### src/rtl/cpu_pkg.sv
// Shared definitions for the 19-bit CPU: instruction width, field positions
// and the pre-split instruction layout.
package cpu_pkg;

  localparam int IW       = 19;
  localparam int CLS_MSB  = 18;
  localparam int CODE_MSB = 16;
  localparam int IMM_MSB  = 13;
  localparam int SEL_MSB  = 1;

  typedef struct packed {
    logic [CLS_MSB-CODE_MSB-1:0] cls;
    logic [CODE_MSB-IMM_MSB-1:0] code;
    logic [IMM_MSB-SEL_MSB-1:0]  imm;
    logic [SEL_MSB:0]            sel;
  } instr_t;

endpackage

### src/rtl/imq_ptr_ctrl.sv
// Pointer, occupancy and overflow bookkeeping for the instruction fetch queue.
// Decides push acceptance and pop; the storage array lives in the parent.
module imq_ptr_ctrl #(
  parameter int DEPTH = 8,
  parameter int CW    = $clog2(DEPTH + 1),
  parameter int PW    = $clog2(DEPTH)
) (
  input  logic          clk,
  input  logic          rst_n,
  input  logic          i_en,
  input  logic          i_push_req,
  input  logic          i_flush,
  input  logic          i_ready,
  output logic          o_wr_en,
  output logic [PW-1:0] o_wr_ptr,
  output logic [PW-1:0] o_rd_ptr,
  output logic [CW-1:0] o_count,
  output logic          o_full,
  output logic          o_empty,
  output logic          o_ovf,
  output logic          o_valid
);

  logic [PW-1:0] r_wr_ptr;
  logic [PW-1:0] r_rd_ptr;
  logic [CW-1:0] r_count;
  logic          r_ovf;
  logic          w_pop;
  logic          w_push_acc;
  logic          w_push_rej;

  assign o_full  = (r_count == CW'(DEPTH));
  assign o_empty = (r_count == '0);
  assign o_valid = i_en & ~o_empty;

  // A pop frees a slot in the same cycle, so a full queue still accepts a push.
  assign w_pop      = o_valid & i_ready;
  assign w_push_acc = i_push_req & (~o_full | w_pop);
  assign w_push_rej = i_push_req & o_full & ~w_pop;
  assign o_wr_en    = w_push_acc & ~i_flush;

  always_ff @(posedge clk or negedge rst_n) begin
    if (!rst_n) begin
      r_wr_ptr <= '0;
      r_rd_ptr <= '0;
      r_count  <= '0;
      r_ovf    <= 1'b0;
    end else if (i_flush) begin
      r_wr_ptr <= '0;
      r_rd_ptr <= '0;
      r_count  <= '0;
      r_ovf    <= 1'b0;
    end else begin
      if (w_push_acc) r_wr_ptr <= r_wr_ptr + PW'(1);
      if (w_pop)      r_rd_ptr <= r_rd_ptr + PW'(1);
      case ({w_push_acc, w_pop})
        2'b10:   r_count <= r_count + CW'(1);
        2'b01:   r_count <= r_count - CW'(1);
        default: r_count <= r_count;
      endcase
      if (w_push_rej) r_ovf <= 1'b1;
    end
  end

  assign o_wr_ptr = r_wr_ptr;
  assign o_rd_ptr = r_rd_ptr;
  assign o_count  = r_count;
  assign o_ovf    = r_ovf;

endmodule

### src/rtl/im_fetch_queue.sv
// Instruction-memory load receiver and in-order fetch queue with pre-split fields.
// Define IMQ_WE_EDGE_EN to write one word per rising edge of we_IM instead of per cycle.
module im_fetch_queue
  import cpu_pkg::*;
#(
  parameter int DEPTH = 8,
  parameter int CW    = $clog2(DEPTH + 1)
) (
  input  logic          clk,
  input  logic          rst_n,
  input  logic          en,
  input  logic          we_IM,
  input  logic [IW-1:0] codein,
  input  logic          flush,
  input  logic          instr_ready,
  output logic          instr_valid,
  output logic [IW-1:0] instr_out,
  output logic [1:0]    op_cls,
  output logic [2:0]    op_code,
  output logic [11:0]   op_imm,
  output logic [1:0]    op_sel,
  output logic [CW-1:0] count,
  output logic          full,
  output logic          empty,
  output logic          ovf
);

  localparam int PW = $clog2(DEPTH);

  logic          w_wr_strobe;
  logic          w_push_req;
  logic          w_wr_en;
  logic [PW-1:0] w_wr_ptr;
  logic [PW-1:0] w_rd_ptr;
  instr_t        w_instr;
  logic [IW-1:0] r_mem [DEPTH];

`ifdef IMQ_WE_EDGE_EN
  logic r_we_q;

  always_ff @(posedge clk or negedge rst_n) begin
    if (!rst_n) r_we_q <= 1'b0;
    else        r_we_q <= we_IM;
  end

  assign w_wr_strobe = we_IM & ~r_we_q;
`else
  assign w_wr_strobe = we_IM;
`endif

  assign w_push_req = en & w_wr_strobe;

  imq_ptr_ctrl #(
    .DEPTH (DEPTH),
    .CW    (CW),
    .PW    (PW)
  ) u_ptr_ctrl (
    .clk        (clk),
    .rst_n      (rst_n),
    .i_en       (en),
    .i_push_req (w_push_req),
    .i_flush    (flush),
    .i_ready    (instr_ready),
    .o_wr_en    (w_wr_en),
    .o_wr_ptr   (w_wr_ptr),
    .o_rd_ptr   (w_rd_ptr),
    .o_count    (count),
    .o_full     (full),
    .o_empty    (empty),
    .o_ovf      (ovf),
    .o_valid    (instr_valid)
  );

  // Cleared on reset so the head reads 0 while empty; flush leaves contents alone.
  always_ff @(posedge clk or negedge rst_n) begin
    if (!rst_n) begin
      for (int i = 0; i < DEPTH; i++) r_mem[i] <= '0;
    end else if (w_wr_en) begin
      r_mem[w_wr_ptr] <= codein;
    end
  end

  assign instr_out = r_mem[w_rd_ptr];
  assign w_instr   = instr_t'(instr_out);
  assign op_cls    = w_instr.cls;
  assign op_code   = w_instr.code;
  assign op_imm    = w_instr.imm;
  assign op_sel    = w_instr.sel;

endmodule

### config.mk
export PLATFORM = ihp-sg13g2
export DESIGN_NAME = im_fetch_queue
export DESIGN_NICKNAME = d
export VERILOG_FILES = /design/src/rtl/cpu_pkg.sv /design/src/rtl/imq_ptr_ctrl.sv /design/src/rtl/im_fetch_queue.sv
export SDC_FILE = /design/constraint.sdc
export NUM_CORES = 1
export LEC_CHECK = 0
export BUFFER_PORTS_ARGS = -buffer_cell sg13g2_buf_2
export CAP_MARGIN = 20
export CORE_MARGIN = 20
export CORE_UTILIZATION = 55
export CTS_CLUSTER_DIAMETER = 60
export DETAILED_ROUTE_END_ITERATION = 8
export PLACE_DENSITY_LB_ADDON = 0.05
export SLEW_MARGIN = 20
export SYNTH_ARGS = -nofsm -noshare
export SYNTH_HDL_FRONTEND = slang
export SYNTH_HIERARCHICAL = 1
export SYNTH_SLANG_ARGS = --single-unit
export TNS_END_PERCENT = 5
### constraint.sdc
create_clock -name clk -period 1.8 [get_ports clk]
set_input_delay 0.27 -clock clk [delete_from_list [all_inputs] [get_ports clk]]
set_output_delay 0.27 -clock clk [all_outputs]
set_load 0.01 [all_outputs]
==> results of run 1 <==
cells in the final DEF, fill, tap and decap left out, types with 8 or more instances in the layout:
cell / netlist / layout
buf_4: 5 / 8
buf_16: 3 / 16
buf_1: 40 / 44
mux4_1: 38 / 38
buf_2: 4 / 91
buf_8: 14 / 40
dfrbpq_1: 163 / 161
mux2_2: 19 / 19
nor2_1: 14 / 13
mux2_1: 158 / 158
routing by layer:
metal,track usage,share of wire,wire (um)
Metal5,0,0,0
Metal4,0,0.0029,68
Metal3,0.138,0.47,11200
Metal2,0.192,0.53,12500
flip-flops by register name, indices dropped and copies added, names as in the netlist:
signal / count
u_ptr_ctrl/o_ovf: 1
u_ptr_ctrl/o_wr_ptr: 3
u_ptr_ctrl/o_count: 4
r_mem: 152
u_ptr_ctrl/o_rd_ptr: 3
area by class of cell:
class / count / area [um^2]
Timing Repair Buffer: 150 / 1430
Multi-Input combinational cell: 277 / 5290
Sequential cell: 163 / 7990
Fill cell: 1061 / 8530
Inverter: 2 / 16.3
Clock buffer: 49 / 1500
Clock inverter: 3 / 16.3
per-stage QoR:
stage	hold slack, ns	cells
floorplan	0.287	508
global placement	0.285	592
detailed placement	0.292	592
CTS	0.117	644
global route	0.116	644
finish	0.145	644
critical path: cells and delay by family (launching register included):
family                 cells  cell delay [ns]
flip-flops                 1             0.26
buffers and inverters      3             0.41
multiplexers               2             0.38
path summary, 6_finish.rpt:
kind,start,end,depth (start not counted)
worst max-delay path,u_ptr_ctrl/o_rd_ptr[2],op_imm[6],5
worst min-delay path,codein[1],r_mem[1],2
worst max register to register,u_ptr_ctrl/o_count[0],r_mem[64],7
worst min register to register,u_ptr_ctrl/o_ovf,u_ptr_ctrl/o_ovf,2
max in group asynchronous,rst_n,r_mem[147],4
min in group asynchronous,rst_n,u_ptr_ctrl/o_count[0],1
what timing repair did:
action | CTS | global route
endpoints found under the setup margin | 8 | 27
resized for setup | 2 | 2
hold endpoints to repair | 0 | 0
where the power goes:
group,switching (uW),internal [uW],total (uW)
registers,104,5290,5390
clock network,1180,2640,3820
logic,359,532,891
total,1650,8460,10100
cells by family (layout without fill, tap and decap cells):
kind of cell    after synthesis  after routing  share of synthesized area
buf+inv                      68            204                     0.0623
flops                       163            163                      0.564
simple gates                 51             51                     0.0337
xor+xnor                      3              3                    0.00308
compound gates                8              8                    0.00513
mux                         215            215                      0.332
==> run metrics, run 1 <==
result of the run finished with violations; failing checks max-fanout violations; Core Area approximately 25000 um^2; Synth cell types 31; fin area ~16000 um^2; fin nets 668; Die ar. between 40000 and 50000 um^2; Placed Area approximately 15000 um^2; crit end category output pin; most common cell in the netlist dfrbpq_1; P per Cell Area roughly 620 nW/um^2; Final min period between 1.5 and 2 ns; Well Taps 0; RSZ-0062 raised after global routing no; Place WS about 0.06 ns; via count of the first global-routing pass 5044; CTS H-tree depth 5; Leakage 0.671 uW; drt first pass iters 4; Worst VDD drop between 0.008 and 0.009 V; overall die width 200 um; Total Power 10100 uW; initial core utilization 0.571; Slowest-stage cell, CP dfrbpq_2; Final WS setup 0.118 ns; layout cell share with drive strength beyond 1 0.286; Synth top area share 0.564; fin crit share 0.935; Setup TNS 0 ns; drt initial violations ~190; max-fanout violation count 1; FMAX between 0.5 and 0.6 GHz; DR WL/cell around 37 um; DPL Wire Length between 15 and 20 mm; Max Slew Vio Count 0; CP peak stage delay ~0.26 ns; Num Clock Sinks 163; first-pass GRT wire length ~36 mm; routability congestion estimate 0.493; Avg Inst Size Synth 27.9 um^2; Max clock buf depth 3; count of state elements after synthesis between 150 and 200; crit start category flop; ys flop type dfrbpq_1; Finish-stage setup viols 0; total CTS buffers 49; sequential-to-total area share from yosys stat 0.564; Slew headroom 0.883; Crit path arrival time roughly 1.4 ns; Worst R2R Setup Slack between 0.15 and 0.2 ns; num rows slightly above 40; die height roughly 200 um; CTS clk-pin slew, worst paths roughly 0.030 ns; largest area contributor in the netlist dfrbpq_1; total gr overflow 0; Post-Syn Nets between 500 and 600; Hold Vio Cnt, Final 0; Synth warnings 4; CP Cell Sequence buf_4, buf_8, mux4_1, mux2_1, buf_2; DRT antenna net count 0; Worst-Margin Slew 0.293 ns; vias between 4000 and 5000; Root Driver buf_8; Worst-Skew Late Latency ~0.37 ns; critical path type reg -> out; port bufs 70; CTS tree built; Cell Area, Synth roughly 14000 um^2; top cells by count, synth dfrbpq_1, mux2_1, buf_1; DRC 0; Total GRT Usage 0.0811; Max Cap Violations 0; P&R area growth vs syn 14.8%; final core utilization 0.656; worst path required time ~1.5 ns; worst hold path class in -> reg; final WL roughly 24 mm; setup repair bufs after CTS 0; synth top area cells dfrbpq_1, mux2_1, mux4_1, mux2_2, buf_8; Crit Path Max Fanout 8; hold_buf cts 0; vias per std cell approximately 7; Worst Skew approximately 0.0064 ns; initial antenna violation count 0; Synth Instances approximately 500; # diodes 0; largest net degree at the start of global routing 17; Top Ports roughly 70
No activity file was read; power rests on OpenSTA's default activity.
==> run 2, diff against run 1 <==
ABC_AREA = 1   (was unset)
==> run 2 against run 1 <==
Effect of this change:
- the flow still finishes with violations (max-fanout violations)
- clock power hardly changed
- global-route usage is 1.4 points higher
- sequential share of layout area is 4.6 points lower
- critical endpoint is now instr_out[8]
- largest power group unchanged
==> run metrics, run 2 <==
result of the run finished with violations (unchanged); failing checks max-fanout violations (unchanged); Max Slew Vio Count 0 (unchanged); worst hold path class in -> reg (unchanged); post-synthesis compound-gate area fraction 0.107 (was 0.00513); Total GRT Usage 0.0953 (was 0.0811); mux share of post-synthesis cell area 0 (was 0.332); worst reg2reg path depth 11 (was 7); top cells by count, synth nand2_1, dfrbpq_1, o21ai_1 (was dfrbpq_1, mux2_1, buf_1); via count of the first global-routing pass 7509 (was 5044); Placed Area 16200 um^2 (was 14700 um^2); Synth cell types 25 (was 31); vias per std cell 5.72 (was 6.87); Total Power 10700 uW (was 10100 uW); final core utilization 0.654 (was 0.656); Avg Inst Size Synth 14.4 um^2 (was 27.9 um^2); DR WL/cell 24.2 um (was 36.9 um); Worst-Skew Late Latency 0.37 ns (about the same); initial core utilization 0.573 (was 0.571); Top Metal Used Metal4 (unchanged); ys flop type dfrbpq_1 (unchanged); routability congestion estimate 0.523 (was 0.493); hold path depth 2 (unchanged); synth top area cells dfrbpq_1, nand2_1, o21ai_1, inv_1, buf_8 (was dfrbpq_1, mux2_1, mux4_1, mux2_2, buf_8); first-pass GRT wire length 49.1 mm (was 36.4 mm); num rows 43 (was 41); DRC 0 (unchanged); Leakage 0.690 uW (was 0.671 uW); Cell Area, Synth 15700 um^2 (was 14200 um^2); CTS H-tree depth 5 (unchanged); critical path type reg -> out (unchanged); total CTS buffers 49 (unchanged); Synth warnings 4 (unchanged); most flop-heavy register r_mem (unchanged); Final WS setup 0.109 ns (was 0.118 ns); Fillers 1443 (was 1061); # diodes 0 (unchanged); Root Driver buf_8 (unchanged); main combinational cell family by area after synthesis simple AND/OR/NAND/NOR gates (was multiplexers); RSZ-0062 raised after global routing no (unchanged); final WL 30.7 mm (was 23.8 mm); DPL Wire Length 22.6 mm (was 16.9 mm); crit start category flop (unchanged); crit end category output pin (unchanged); drt first pass iters 4 (unchanged); Post-Syn Nets 1118 (was 533); Top Ports 71 (unchanged); FMAX 0.591 GHz (was 0.594 GHz); most common cell after layout, fill and taps aside nand2_1 (was dfrbpq_1); largest area contributor in the netlist dfrbpq_1 (unchanged); XOR/XNOR share of the synthesized area 0.000925 (was 0.00308); Worst Skew 0.00551 ns (was 0.00642 ns); hold_buf cts 0 (unchanged); P per Cell Area 595 nW/um^2 (was 622 nW/um^2); Max clock buf depth 3 (unchanged); Crit Path Max Fanout 8 (unchanged); worst r2r src u_ptr_ctrl/o_count[0] (unchanged); Finish-stage setup viols 0 (unchanged); port bufs 70 (unchanged); die height 209 um (was 200 um); simple-gate share of the synthesized area 0.264 (was 0.0337); Final min period 1.69 ns (was 1.68 ns); largest net degree at the start of global routing 17 (unchanged); overall die width 209 um (was 200 um); Synth top area share 0.509 (was 0.564); sequential-to-total area share from yosys stat 0.509 (was 0.564); vias 7239 (was 4427); layout cell share with drive strength beyond 1 0.156 (was 0.286); Worst R2R End r_mem[72] (was r_mem[64]); multi-input logic area 5840 um^2 (was 5290 um^2); Num Clock Sinks 163 (unchanged); P&R area growth vs syn 14.1% (was 14.8%); Worst R2R Setup Slack 0.18 ns (about the same); Worst-Margin Slew 0.276 ns (was 0.293 ns); Die ar. 43600 um^2 (was 40200 um^2); count of state elements after synthesis 163 (unchanged); CTS clk-pin slew, worst paths 0.03 ns (about the same); worst hold start flush (was codein[1]); Max Cap Violations 0 (unchanged); CTS tree built (unchanged); Largest register FFs 152 (unchanged); commonest cells after routing, fill and taps aside nand2_1, dfrbpq_1, o21ai_1 (was dfrbpq_1, mux2_1, buf_2); DR WL Metal4 723 um (was 68 um); Hold Vio Cnt, Final 0 (unchanged); total gr overflow 0 (unchanged); Crit path arrival time 1.42 ns (was 1.41 ns); drt initial violations 247 (was 186); DRT antenna net count 0 (unchanged); FF+latch area 7990 um^2 (unchanged); initial antenna violation count 0 (unchanged); fin crit share 0.939 (was 0.935); fin nets 1290 (was 668); Place WS 0.129 ns (was 0.0602 ns); Setup TNS 0 ns (unchanged); Slew headroom 0.890 (was 0.883); Metal3 routed WL 13.9 mm (was 11.2 mm); fin area 17900 um^2 (was 16200 um^2); most common cell in the netlist nand2_1 (was dfrbpq_1); wl on Metal2 16.0 mm (was 12.5 mm); Core Area 27400 um^2 (was 24800 um^2); max-fanout violation count 1 (unchanged); WHS Endpoint u_ptr_ctrl/o_ovf (was r_mem[1]); Worst VDD drop 0.0158 V (was 0.00820 V); Synth Instances 1093 (was 508); worst path required time 1.53 ns (about the same); Well Taps 0 (unchanged)
run 2: report_power, final:
part / internal (uW) / switching [uW]
clock: 2640 / 1210
sequential: 5390 / 132
combinational: 534 / 742
run 2: cell families (layout without fill, tap and decap cells):
logic type / after synthesis / count (layout)
xor gates and xnor gates: 1 / 1
DFF: 163 / 163
AOI/OAI and AO/OA: 184 / 184
and+or+nand+nor: 532 / 532
buffers and inverters: 213 / 386
run 2: layout make-up:
class / count / area share
multi-input combinational: 717 / 0.326
inverter: 134 / 0.0414
clock buffer: 49 / 0.0840
clock inverter: 3 / 0.000912
sequential: 163 / 0.446
timing repair buffer: 200 / 0.101
run 2: stage by stage:
| stage | hold WS, ns | cells |
|---|---|---|
| after floorplan | 0.265 | 1093 |
| final | 0.0845 | 1266 |
| after CTS | 0.0558 | 1260 |
| after detailed placement | 0.280 | 1208 |
| after global routing | 0.0625 | 1266 |
| after global placement | 0.275 | 1208 |
run 2: worst max path at each step:
stage | from | to
2_1_floorplan | u_ptr_ctrl/o_count[0] | r_mem[103]
3_3_place_gp | en | r_mem[144]
3_5_place_dp | en | r_mem[144]
4_1_cts | u_ptr_ctrl/o_rd_ptr[2] | op_code[2]
5_1_grt | u_ptr_ctrl/o_rd_ptr[2] | instr_out[14]
6_report | u_ptr_ctrl/o_rd_ptr[2] | instr_out[8]
run 2: timing repair:
action / CTS / global route
setup buffers: 0 / 6
pin swaps: 0 / 1
gates resized for setup: 6 / 22
cloned: 0 / 0
setup endpoints to repair: 26 / 65
run 2: worst max-delay path, stage by stage, from the launching register on:
cell and delay, ns:
dfrbpq_2 0.25, buf_2 0.13, buf_2 0.12, buf_4 0.14
nand2_1 0.06, nand3_1 0.05, nand2_1 0.06, nand2_1 0.04
nand2_1 0.10, buf_2 0.12
run 2: layer usage:
metal | track usage | vias to the layer above
Metal3 | 0.157 | 116
Metal2 | 0.232 | 3278
Metal4 | 0.000101 | 0
Metal1 | - | 3845
Metal5 | 0 | -
